[src/rtl/seg_scan_if.sv]
// Display-pin bundle (anodes + segments) and decoded-result signals for seg_scan_reader.
// The master side drives the pins and receives results; the slave side is the reader.
interface seg_scan_if #(
    parameter int NUM_DIGITS = 4
);
    localparam int IW = (NUM_DIGITS > 1) ? $clog2(NUM_DIGITS) : 1;

    logic [6:0]              seg_in;
    logic [NUM_DIGITS-1:0]   an_in;
    logic [4*NUM_DIGITS-1:0] digits_out;
    logic [NUM_DIGITS-1:0]   valid_out;
    logic                    frame_done;
    logic                    err;
    logic [IW-1:0]           err_digit;

    modport master (
        output seg_in, an_in,
        input  digits_out, valid_out, frame_done, err, err_digit
    );

    modport slave (
        input  seg_in, an_in,
        output digits_out, valid_out, frame_done, err, err_digit
    );
endinterface

[src/rtl/seg_scan_reader.sv]
// Recovers BCD digits from a multiplexed 7-segment bus: waits for a stable one-hot scan
// sample, decodes the segment pattern, tracks frame completion and flags illegal patterns.
module seg_scan_reader #(
    parameter int NUM_DIGITS = 4,
    parameter int SETTLE     = 3
) (
    input  logic      clk,
    input  logic      rst_n,
    seg_scan_if.slave bus
);
    localparam int IW = (NUM_DIGITS > 1) ? $clog2(NUM_DIGITS) : 1;
    localparam int SW = NUM_DIGITS + 7;
    localparam logic [4:0] SETTLE_L = 5'(SETTLE);

    typedef enum logic [1:0] {
        ST_IDLE,
        ST_SETTLE,
        ST_HOLD
    } state_t;

    state_t          state_reg, state_next;
    logic [3:0]      cnt_reg, cnt_next;
    logic [4:0]      cnt_inc;
    logic [SW-1:0]   samp;
    logic [SW-1:0]   prev_reg;
    logic            same;
    logic            one_hot;
    logic            capture;

    logic [3:0]            dec_val;
    logic                  dec_legal;
    logic [IW-1:0]         idx;
    logic [NUM_DIGITS-1:0] mask_reg;
    logic [NUM_DIGITS-1:0] mask_set;
    logic                  frame_done_reg;
    logic                  err_reg;
    logic [IW-1:0]         err_digit_reg;

    // The newest sample is compared against the one registered on the previous edge, so
    // pins stable across edges 0..SETTLE produce a capture exactly on edge SETTLE.
    assign samp    = {bus.an_in, bus.seg_in};
    assign same    = (samp == prev_reg);
    assign one_hot = $onehot(bus.an_in);
    assign cnt_inc = {1'b0, cnt_reg} + 5'd1;

    always_ff @(posedge clk) begin
        if (!rst_n) begin
            state_reg <= ST_IDLE;
            cnt_reg   <= 4'd0;
            prev_reg  <= '0;
        end else begin
            state_reg <= state_next;
            cnt_reg   <= cnt_next;
            prev_reg  <= samp;
        end
    end

    always_comb begin
        state_next = state_reg;
        cnt_next   = cnt_reg;
        capture    = 1'b0;
        case (state_reg)
            ST_IDLE: begin
                cnt_next = 4'd0;
                if (one_hot) begin
                    state_next = ST_SETTLE;
                end
            end
            ST_SETTLE: begin
                if (!one_hot) begin
                    state_next = ST_IDLE;
                    cnt_next   = 4'd0;
                end else if (!same) begin
                    cnt_next = 4'd0;
                end else if (cnt_inc == SETTLE_L) begin
                    capture    = 1'b1;
                    state_next = ST_HOLD;
                    cnt_next   = 4'd0;
                end else begin
                    cnt_next = cnt_inc[3:0];
                end
            end
            ST_HOLD: begin
                if (!same) begin
                    cnt_next   = 4'd0;
                    state_next = one_hot ? ST_SETTLE : ST_IDLE;
                end
            end
            default: begin
                state_next = ST_IDLE;
                cnt_next   = 4'd0;
            end
        endcase
    end

    // Segment pattern to BCD; all-dark is a legal blank shown as 4'hF.
    always_comb begin
        dec_val   = 4'hF;
        dec_legal = 1'b1;
        case (bus.seg_in)
            7'b1111110: dec_val = 4'd0;
            7'b0110000: dec_val = 4'd1;
            7'b1101101: dec_val = 4'd2;
            7'b1111001: dec_val = 4'd3;
            7'b0110011: dec_val = 4'd4;
            7'b1011011: dec_val = 4'd5;
            7'b1011111: dec_val = 4'd6;
            7'b1110000: dec_val = 4'd7;
            7'b1111111: dec_val = 4'd8;
            7'b1111011: dec_val = 4'd9;
            7'b0000000: dec_val = 4'hF;
            default:    dec_legal = 1'b0;
        endcase
    end

    always_comb begin
        idx = '0;
        for (int i = 0; i < NUM_DIGITS; i++) begin
            if (bus.an_in[i]) begin
                idx = IW'(i);
            end
        end
    end

    genvar gi;
    generate
        for (gi = 0; gi < NUM_DIGITS; gi++) begin : g_digit
            logic [3:0] digit_reg;
            logic       valid_reg;

            always_ff @(posedge clk) begin
                if (!rst_n) begin
                    digit_reg <= 4'hF;
                    valid_reg <= 1'b0;
                end else if (capture && dec_legal && bus.an_in[gi]) begin
                    digit_reg <= dec_val;
                    valid_reg <= 1'b1;
                end
            end

            assign bus.digits_out[4*gi +: 4] = digit_reg;
            assign bus.valid_out[gi]         = valid_reg;
        end
    endgenerate

    // Capture only fires on a one-hot sample, so OR-ing the anodes sets exactly one bit.
    assign mask_set = mask_reg | bus.an_in;

    always_ff @(posedge clk) begin
        if (!rst_n) begin
            mask_reg       <= '0;
            frame_done_reg <= 1'b0;
            err_reg        <= 1'b0;
            err_digit_reg  <= '0;
        end else begin
            frame_done_reg <= 1'b0;
            err_reg        <= 1'b0;
            if (capture) begin
                if (dec_legal) begin
                    if (&mask_set) begin
                        frame_done_reg <= 1'b1;
                        mask_reg       <= '0;
                    end else begin
                        mask_reg <= mask_set;
                    end
                end else begin
                    err_reg       <= 1'b1;
                    err_digit_reg <= idx;
                end
            end
        end
    end

    assign bus.frame_done = frame_done_reg;
    assign bus.err        = err_reg;
    assign bus.err_digit  = err_digit_reg;
endmodule

[src/flat_wrapper.sv]
// flat-port wrapper written by rule: the top's interface ports become plain ports
module seg_scan_reader_flat 
#(
    parameter int NUM_DIGITS = 4,
    parameter int SETTLE     = 3
)
  (clk, rst_n, bus_seg_in, bus_an_in, bus_digits_out, bus_valid_out, bus_frame_done, bus_err, bus_err_digit);
  seg_scan_if #(.NUM_DIGITS(NUM_DIGITS)) bus_i ();
  input  logic clk;
  input  logic rst_n;
  input wire logic [$bits(bus_i.seg_in)-1:0] bus_seg_in;
  input wire logic [$bits(bus_i.an_in)-1:0] bus_an_in;
  output wire logic [$bits(bus_i.digits_out)-1:0] bus_digits_out;
  output wire logic [$bits(bus_i.valid_out)-1:0] bus_valid_out;
  output wire logic [$bits(bus_i.frame_done)-1:0] bus_frame_done;
  output wire logic [$bits(bus_i.err)-1:0] bus_err;
  output wire logic [$bits(bus_i.err_digit)-1:0] bus_err_digit;
  assign bus_i.seg_in = bus_seg_in;
  assign bus_i.an_in = bus_an_in;
  assign bus_digits_out = bus_i.digits_out;
  assign bus_valid_out = bus_i.valid_out;
  assign bus_frame_done = bus_i.frame_done;
  assign bus_err = bus_i.err;
  assign bus_err_digit = bus_i.err_digit;
  seg_scan_reader #(.NUM_DIGITS(NUM_DIGITS), .SETTLE(SETTLE)) u_core (.clk(clk), .rst_n(rst_n), .bus(bus_i));
endmodule
[config.mk]
export PLATFORM = asap7
export DESIGN_NAME = seg_scan_reader_flat
export DESIGN_NICKNAME = d
export VERILOG_FILES = /design/src/rtl/seg_scan_if.sv /design/src/rtl/seg_scan_reader.sv /design/src/flat_wrapper.sv
export SDC_FILE = /design/constraint.sdc
export NUM_CORES = 1
export LEC_CHECK = 0
export ABC_AREA = 1
export BUFFER_PORTS_ARGS = -buffer_cell BUFx2_ASAP7_75t_R
export CAP_MARGIN = 20
export CORE_ASPECT_RATIO = 0.75
export CORE_MARGIN = 1.2
export CORE_UTILIZATION = 40
export CORNER = WC
export DETAILED_ROUTE_END_ITERATION = 16
export GPL_TIMING_DRIVEN = 0
export HOLD_SLACK_MARGIN = 6.0
export PLACE_DENSITY = 0.68
export SETUP_SLACK_MARGIN = 2.0
export SYNTH_ARGS = -nofsm -noshare
export SYNTH_HDL_FRONTEND = slang
export SYNTH_SLANG_ARGS = --single-unit
export TNS_END_PERCENT = 5
[constraint.sdc]
# times in ps, capacitances in fF
create_clock -name clk -period 660 [get_ports clk]
set_input_delay 33 -clock clk [delete_from_list [all_inputs] [get_ports clk]]
set_output_delay 33 -clock clk [all_outputs]
set_load 0.5 [all_outputs]
==> impl_metrics.ini, run 1 <==
[outcome]
status = complete, no violations

[global_routing]
grt_util_all_layers_pct = 5.579
grt_pass1_vias = 2649
grt_overflow_total = 0
grt_max_degree = 14
grt_pass1_wl_um = 1165

[timing]
fmax_ghz = 2.301
relSlewSlack_pct = 67.03
post-route-period-util_pct = 65.86
worst_pin_slew_ps = 105.5
final-hold-violation-count = 0
rsz0062_at_grt = no
setup-violations-final = 0
hold_slack_ps = 13.00
finalSetupTns_ps = 0
fin_crit_ps = 434.6
skew_ps = 3.939
maxSlewViolCount = 0

[worst_setup_path]
crit_path_max_fanout = 10
startpoint = u_core.prev_reg[3]
path_class = flip-flop to flip-flop
slowest_delay_ps = 82
cp.arrival_ps = 497
ff2ff_path_depth = 9
critPathRequiredTime_ps = 722
slowest_stage = DFFHQNx1
r2r_start = u_core.prev_reg[3]
worstPathCellList = XOR2x2 -> NAND2x2 -> NOR2x2 -> NAND2x2 -> NOR2x2 -> NAND2x2 -> NOR2x2 -> AO21x2 -> NOR2x2
worstSetupEndpointType = flip-flop
cp-start-kind = flip-flop
critPathMostFrequentCell = NOR2x2

[routing]
wl_m2_um = 315
dr_wl_m4_um = 46
detail_route.wl_per_cell_um = 1.513
drt-initial-drc-count = 22
drtAntennaViolNets = 0
first_pass_iters = 2
wl_m3_um = 297
vias = 2573
vias_per_cell = 5.743
drc = 0
wirelength_um = 678

[placed_design]
hpwl_um = 544.1
portBuffers = 28
gp_congestion = 0.5283

[synthesis]
netlist_area_um2 = 42.05
synth.distinct_cells = 32
syn_inst = 338
synth_area_leaders = DFFHQNx1, NAND2x1, NOR2x1
synth_top_area_share_pct = 31.21
synth_fp_nets = 351
synth_largest_area_cell = DFFHQNx1
yosysWarnings = 1
synth-seq-cells = 45
avgSynthCellArea_um2 = 0.1244
seq_area_frac_synth_pct = 31.21

[cells_and_area]
area_delta_synth_final_pct = 13.07
largest_reg_flops = 16
n_antenna_cell = 0
layout-drive-gt1-share_pct = 36.98
fin_nets = 397

[floorplan]
ios = 37
die_x_um = 14.24
start_util_pct = 41.34
rows = 32
dieArea_um2 = 160.6
core_um2 = 101.7
fp.dieH_um = 11.28

[run]
max_cap_viol_count = 0

[power_and_ir_drop]
power.density_nw_per_um2 = 2666
max-vdd-ir-drop_mv = 0.7111
power_leakage_uw = 0.5628

[cts]
clockBufferDepth = 2
clock_latency_ps = 81
cts_tree = built
clk_pin_slew_ps = 36
cts_sinks = 45
cts-htree-levels = 2
cts_buffers = 5
cts-root-buf = BUFx4

[worst_hold_path]
hold_start = bus_seg_in[0]
hold_class = primary input to flip-flop
hold_depth = 3
[where the power goes]
part | internal, uW | switching [uW] | total (uW) | leakage (uW)
clock network | 16.2 | 19.5 | 35.8 | 0.0136
logic | 10.6 | 14.8 | 25.9 | 0.419
registers | 64.2 | 0.786 | 65.2 | 0.131
[stage by stage]
stage	setup WS [ps]	cell area [um^2]	instances	util, %	power (uW)
floorplan	253.2	42.05	338	-	89.93
global placement	211.2	45.96	430	45.18	92.54
detailed placement	208.8	45.96	430	45.18	92.74
CTS	223.9	47.55	448	46.75	127.8
global route	207.7	47.55	448	46.75	130.7
finish	225.4	47.55	448	46.75	126.8
[placed cells by master (no fill, tap or decap), drive strengths merged, types with 2 or more instances in the layout]
| cell type | count |
|---|---|
| INV | 58 |
| AOI21 | 21 |
| NOR3 | 5 |
| NOR2 | 46 |
| DFFHQN | 45 |
| AO21 | 17 |
| OAI22 | 3 |
| OR3 | 3 |
| AND3 | 9 |
| NAND2 | 61 |
| XOR2 | 13 |
| AND2 | 18 |
| AND4 | 2 |
| NAND3 | 8 |
| OA21 | 6 |
| BUF | 62 |
| OAI21 | 3 |
[timing repair]
| action | CTS | global route |
|---|---|---|
| setup buffers | 0 | 0 |
| gates resized for setup | 0 | 0 |
| hold buffers | 11 | 0 |
| endpoints found under the hold margin | 19 | 0 |
[kinds of logic after synthesis]
group	count (synthesis)	share of synthesized area, %
compound gates	54	14.11
flops	45	31.21
buf+inv	74	10.54
xor+xnor	13	4.958
simple gates	152	39.18
[per-layer routing]
metal  vias up  global-route usage (%)  part of all wire (%)
M1        1119                       -                     -
M2        1345                   13.31                    46
M3          81                   10.31                    44
M4          28                   2.317                   6.8
M5           0                   1.220                   2.8
M6           0                       0                     0
M7           -                       0                     0
[synth_stat cells]
| master | count |
|---|---|
| AOI22x1 | 1 |
| DFFHQNx1 | 45 |
| AND2x2 | 16 |
| AND3x2 | 1 |
| OR3x1 | 3 |
| AND3x1 | 6 |
| NOR2x1 | 30 |
| BUFx12f | 1 |
| NAND2x1 | 50 |
| XOR2x2 | 13 |
| NOR2x2 | 16 |
| OAI21x1 | 3 |
| OA211x2 | 1 |
| NAND3x1 | 6 |
| AO21x1 | 16 |
| BUFx3 | 2 |
| AND3x4 | 2 |
| AND2x4 | 2 |
| NOR3x1 | 5 |
| AOI21x1 | 21 |
| INVx1 | 49 |
| INVx2 | 8 |
| AO21x2 | 1 |
| AOI211x1 | 1 |
| NAND3x2 | 2 |
| AND4x1 | 2 |
| OAI22x1 | 3 |
| OA21x2 | 6 |
| BUFx2 | 9 |
| NAND2x2 | 11 |
| AO221x1 | 1 |
| BUFx6f | 5 |
[final cells by class]
type                            count  area [um^2]
Sequential cell                    45        13.12
Clock inverter                      1      0.07290
Timing Repair Buffer               39        2.843
Multi-Input combinational cell    219        24.49
Clock buffer                        6       0.7144
Buffer                             17        1.823
Fill cell                         522        54.16
Inverter                           57        2.610
Tap cell                           64        1.866
[final timing paths]
kind / to / slack, ps
max: u_core.mask_reg[3] / 225
min: u_core.prev_reg[0] / 13
max reg2reg: u_core.mask_reg[3] / 225
min reg2reg: u_core.bus.err_digit[0] / 79
[worst max-delay path: cells and delay by family (launching register included)]
kind / cells / cell delay, ps
compound gates: 1 / 71
simple gates: 7 / 205
flops: 1 / 82
xor+xnor: 1 / 53
(Power assumes the default switching activity.)
==> run 2, diff against run 1 <==
ABC_AREA = 0   (was 1)
clock period = 420 ps   (was 660 ps; I/O delays follow)
==> run 2 against run 1 <==
Effect of this change: the run now ends with setup timing unresolved; die area shrank 8.3%; combinational power grew 8.1%; sequential power is 55% higher; synthesized cell count decreased by 18%; first-iteration DRC count is 64% higher; cell area decreased by 6.9%; critical path depth down 3; register-to-register slack worse by 240 ps; hold slack better by 4.3 ps; critical path type unchanged; clock-buffer cell count is the same.
==> impl_metrics.ini, run 2 <==
[cts]
cts_sinks = 45
cts_tree = built
cts-htree-levels = 2
cts-root-buf = BUFx4
cts_buffers = 5
clk_pin_slew_ps = 41
clock_latency_ps = 84
clockBufferDepth = 2

[routing]
detail_route.wl_per_cell_um = 1.748
wirelength_um = 694
dr_wl_m4_um = 57
vias = 2512
wl_m3_um = 312
drt-initial-drc-count = 36
drtAntennaViolNets = 0
vias_per_cell = 6.327
wl_m2_um = 303
drc = 0
first_pass_iters = 2
top_layer = M5

[synthesis]
synthTopCellsByCount = DFFHQNx1, INVx1, OA21x2
syn_inst = 276
synth_largest_area_cell = DFFHQNx1
synth-seq-cells = 45
synth.distinct_cells = 38
synth_area_leaders = DFFHQNx1, NAND3x1, OA21x2
yosysWarnings = 1
netlist_area_um2 = 37.75
ys.flop_type = DFFHQNx1
avgSynthCellArea_um2 = 0.1368
synth_fp_nets = 289
seq_area_frac_synth_pct = 34.76
synth_top_area_share_pct = 34.76
async_flop_share_pct = 0
synth.most_common_cell = DFFHQNx1

[placed_design]
hpwl_um = 504.1
dp_cells = 360
placed_area_um2 = 41.26
gp_congestion = 0.5348
dp_slack_ps = -26.97
portBuffers = 24

[floorplan]
die_x_um = 13.62
rows = 30
dieArea_um2 = 147.2
core_um2 = 90.10
start_util_pct = 41.89
ios = 37
fp.dieH_um = 10.81

[timing]
skew_ps = 6.144
fin_crit_ps = 438.7
setup-violations-final = 22
final-hold-violation-count = 0
hold_slack_ps = 17.28
worst_pin_slew_ps = 87.63
rsz0062_at_grt = yes
relSlewSlack_pct = 72.62
post-route-period-util_pct = 104.5
fmax_ghz = 2.279
setup_ws_ps = -18.72
maxSlewViolCount = 0

[global_routing]
grt_pass1_wl_um = 1135
grt_util_all_layers_pct = 6.085
grt_pass1_vias = 2442
grt_max_degree = 15
grt_overflow_total = 0

[cells_and_area]
nFillCells = 447
multiInputGateArea_um2 = 20.25
area_delta_synth_final_pct = 17.23
layout_commonest_cell = BUFx2
largest_reg_flops = 16
fin_area_um2 = 44.25
n_antenna_cell = 0
fin_nets = 349
post-route-util_pct = 49.11
final_cell_mix = BUFx2, DFFHQNx1, INVx1
finalNonFillerCells = 397
layout-drive-gt1-share_pct = 44.51
seqCellArea_um2 = 13.12

[worst_setup_path]
crit_path_max_fanout = 5
critPathRequiredTime_ps = 485
cp.arrival_ps = 504
path_class = flip-flop to flip-flop
worstSetupEndpointType = flip-flop
cp-start-kind = flip-flop

[run]
max_cap_viol_count = 0

[worst_hold_path]
hold_class = primary input to flip-flop

[outcome]
violations = setup timing
status = finished with violations

[power_and_ir_drop]
max-vdd-ir-drop_mv = 2.086
power_leakage_uw = 0.5618
power.density_nw_per_um2 = 4161
run 2: changes by cell type after synthesis, sizes merged, moves of 4 or more:
| cell | delta |
|---|---|
| AND4 | +8 |
| AO21 | -8 |
| AO211 | +4 |
| AOI21 | -12 |
| BUF | +7 |
| INV | -19 |
| NAND2 | -45 |
| NAND3 | +12 |
| NOR2 | -43 |
| NOR3 | -4 |
| OA21 | +16 |
| OR3 | +5 |
| OR4 | +7 |
| XNOR2 | +12 |
run 2: what timing repair did:
| action | in CTS | in global routing |
|---|---|---|
| gates resized for setup | 4 | 2 |
| setup endpoints to repair | 22 | 26 |
| endpoints found under the hold margin | 33 | 0 |
| setup buffers | 6 | 0 |
| hold buffers | 23 | 0 |
| pin swaps | 30 | 3 |
run 2: final timing paths:
kind,startpoint,end,slack (ps),cells after the start
max reg2reg,u_core.prev_reg[2],u_core.g_digit[1].digit_reg[1],-19,6
max,u_core.prev_reg[2],u_core.g_digit[1].digit_reg[1],-19,6
min reg2reg,u_core.g_digit[1].valid_reg,u_core.g_digit[1].valid_reg,79,1
min,rst_n,u_core.g_digit[2].digit_reg[2],17,4
run 2: area by class of cell:
class                   instances  share of cell area [%]
multi-input cells             169                   45.77
flip-flops and latches         45                   29.65
repair buffers                 53                   8.896
plain buffers                  24                   6.194
well taps                      60                   3.954
inverters                      38                   3.822
clock buffers                   6                   1.318
clock inverters                 2                  0.3954
run 2: critical path: stages, from the launching register on:
cell and delay (ps):
DFFHQNx1 98, XNOR2x2 61, OR4x1 57, OR4x1 79, AO211x2 62, NAND3x1 26, OA21x2 35
run 2: through the flow:
| stage | power, uW | TNS [ps] |
|---|---|---|
| after floorplan | 127.7 | -59.68 |
| after global placement | 129.8 | -464.8 |
| after detailed placement | 130.1 | -485.7 |
| after CTS | 185.0 | -402.9 |
| after global routing | 188.8 | -658.9 |
| final | 184.1 | -350.2 |
run 2: logic make-up (layout without fill, tap and decap cells):
family / count (synthesis) / count (layout) / share of synthesized area, %
flip-flops: 45 / 45 / 34.76
AND/OR/NAND/NOR: 94 / 94 / 27.15
buffers and inverters: 62 / 123 / 11.59
XOR/XNOR: 22 / 22 / 9.965
AO/OA/AOI/OAI: 53 / 53 / 16.53
run 2: metal layers:
| metal | track usage [%] | vias up |
|---|---|---|
| M7 | 0 | - |
| M6 | 0 | 0 |
| M5 | 1.512 | 0 |
| M4 | 2.276 | 21 |
| M3 | 11.53 | 115 |
| M2 | 14.31 | 1367 |
| M1 | - | 1009 |
run 2: power by group:
part	internal [uW]	total (uW)	leakage [uW]	switching, uW
combinational	14.0	28.0	0.419	13.6
sequential	100	101	0.130	1.23
clock	20.8	54.9	0.0120	34.1
==> run 3, diff against run 2 <==
CAP_MARGIN = 10   (was 20)
CORE_ASPECT_RATIO = 1.25   (was 0.75)
==> run 3 against run 2 <==
Effect of this change: the run still ends with setup timing unresolved; register-to-register slack worse by 6 ps; global-route usage decreased by 0.22 points; sequential share of layout area is 1.3 points lower; largest power group unchanged; critical path type unchanged; sequential power hardly changed; largest cell class unchanged.
==> impl_metrics.ini, run 3 (synthesis gave the netlist of run 2 again) <==
[cells_and_area]
fin_nets = 355
nFillCells = 488
layout_commonest_cell = BUFx2
final_cell_mix = BUFx2, DFFHQNx1, INVx1
area_delta_synth_final_pct = 22.44
largest_reg_flops = 16
layout-drive-gt1-share_pct = 45.48
n_antenna_cell = 0
post-route-util_pct = 50.80

[floorplan]
dieArea_um2 = 147.0
start_util_pct = 41.49
core_um2 = 90.98
die_x_um = 11.09
ios = 37
rows = 39
fp.dieH_um = 13.26

[power_and_ir_drop]
power.density_nw_per_um2 = 5007
power_leakage_uw = 0.5941
max-vdd-ir-drop_mv = 2.119
total_power_uw = 231.4

[timing]
setup_ws_ps = -24.48
maxSlewViolCount = 0
post-route-period-util_pct = 105.8
finalSetupTns_ps = -465.4
setup-violations-final = 26
fmax_ghz = 2.250
final-hold-violation-count = 0
fin_crit_ps = 444.5
relSlewSlack_pct = 74.01
hold_slack_ps = 12.94
worst_pin_slew_ps = 83.18
rsz0062_at_grt = yes
skew_ps = 10.26

[routing]
dr_wl_m4_um = 36
drc = 0
vias = 2456
wirelength_um = 668
detail_route.wl_per_cell_um = 1.587
drt-initial-drc-count = 52
vias_per_cell = 5.834
first_pass_iters = 4
wl_m3_um = 359
drtAntennaViolNets = 0
wl_m2_um = 245

[cts]
clockBufferDepth = 2
clock_latency_ps = 88
clk_pin_slew_ps = 73
cts_buffers = 5
cts-htree-levels = 2
cts_sinks = 45
cts_tree = built
cts-root-buf = BUFx2

[outcome]
status = finished with violations
violations = setup timing

[worst_setup_path]
cp.buffers_inverters = 0
critPathMostFrequentCell = OR4x1
crit_path_max_fanout = 5
cp.arrival_ps = 511
critPathRequiredTime_ps = 486
worstPathCellList = XNOR2x2 -> OR4x1 -> OR4x1 -> AO211x2 -> NAND3x1 -> OA21x2
slowest_delay_ps = 103
critical_path.top_delay_family = simple AND/OR/NAND/NOR gates
slowest_stage = DFFHQNx1
path_class = flip-flop to flip-flop
worstSetupEndpointType = flip-flop
cp-start-kind = flip-flop

[placed_design]
dp_slack_ps = -22.84
gp_congestion = 0.5324
hpwl_um = 492.9
portBuffers = 24

[run]
max_cap_viol_count = 0

[worst_hold_path]
hold_class = primary input to flip-flop

[global_routing]
grt_max_degree = 16
grt_pass1_vias = 2416
grt_util_all_layers_pct = 5.867
grt_pass1_wl_um = 1121
grt_overflow_total = 0
## run 3: changes by cell type in the layout (fill, tap and decap cells not counted), moves of 2 or more
cell	previous run	this run
BUFx2	56	64
BUFx24	0	3
BUFx3	8	10
BUFx4	6	1
## run 3: area by class of cell
type,count,area [um^2],area share (%)
plain buffers,24,2.741,5.931
clock buffers,8,1.677,3.628
inverters,38,1.677,3.628
multi-input cells,169,20.32,43.97
flip-flops and latches,45,13.12,28.39
well taps,78,2.274,4.921
repair buffers,59,4.403,9.527
## run 3: final timing paths
path / cells past startpoint / from / end / slack [ps]
min: 4 / bus_seg_in[3] / u_core.prev_reg[3] / 13
max reg2reg: 6 / u_core.prev_reg[1] / u_core.g_digit[2].digit_reg[1] / -24
min reg2reg: 1 / u_core.mask_reg[3] / u_core.mask_reg[3] / 76
max: 6 / u_core.prev_reg[1] / u_core.g_digit[2].digit_reg[1] / -24
## run 3: worst register-to-register path, delay by kind of cell (launching register included)
kind            cells  stage delay [ps]
xor+xnor            1               60
simple gates        3              162
compound gates      2               97
flops               1              103
## run 3: stage by stage
stage | area, um^2 | std cells
final | 46.22 | 421
after global routing | 46.22 | 421
after CTS | 46.07 | 420
after detailed placement | 41.79 | 378
after global placement | 41.79 | 378
after floorplan | 37.76 | 276
## run 3: where the power goes
part | total, uW | internal, uW | switching, uW
registers | 101 | 100 | 1.18
logic | 28.9 | 14.6 | 13.8
clock network | 101 | 65.7 | 35.4
## run 3: what timing repair did
action | in CTS | in global routing
pin swaps | 28 | 5
hold endpoints to repair | 37 | 1
hold buffers | 24 | 1
setup buffers | 10 | 0
setup endpoints to repair | 22 | 29
gates resized for setup | 4 | 2
## run 3: routing by layer
layer | global-route usage, % | vias up | part of all wire (%)
M1 | - | 1019 | -
M7 | 0 | - | 0
M5 | 2.242 | 0 | 3.7
M3 | 12.72 | 86 | 54
M2 | 11.68 | 1326 | 37
M6 | 0 | 0 | 0
M4 | 1.720 | 25 | 5.4
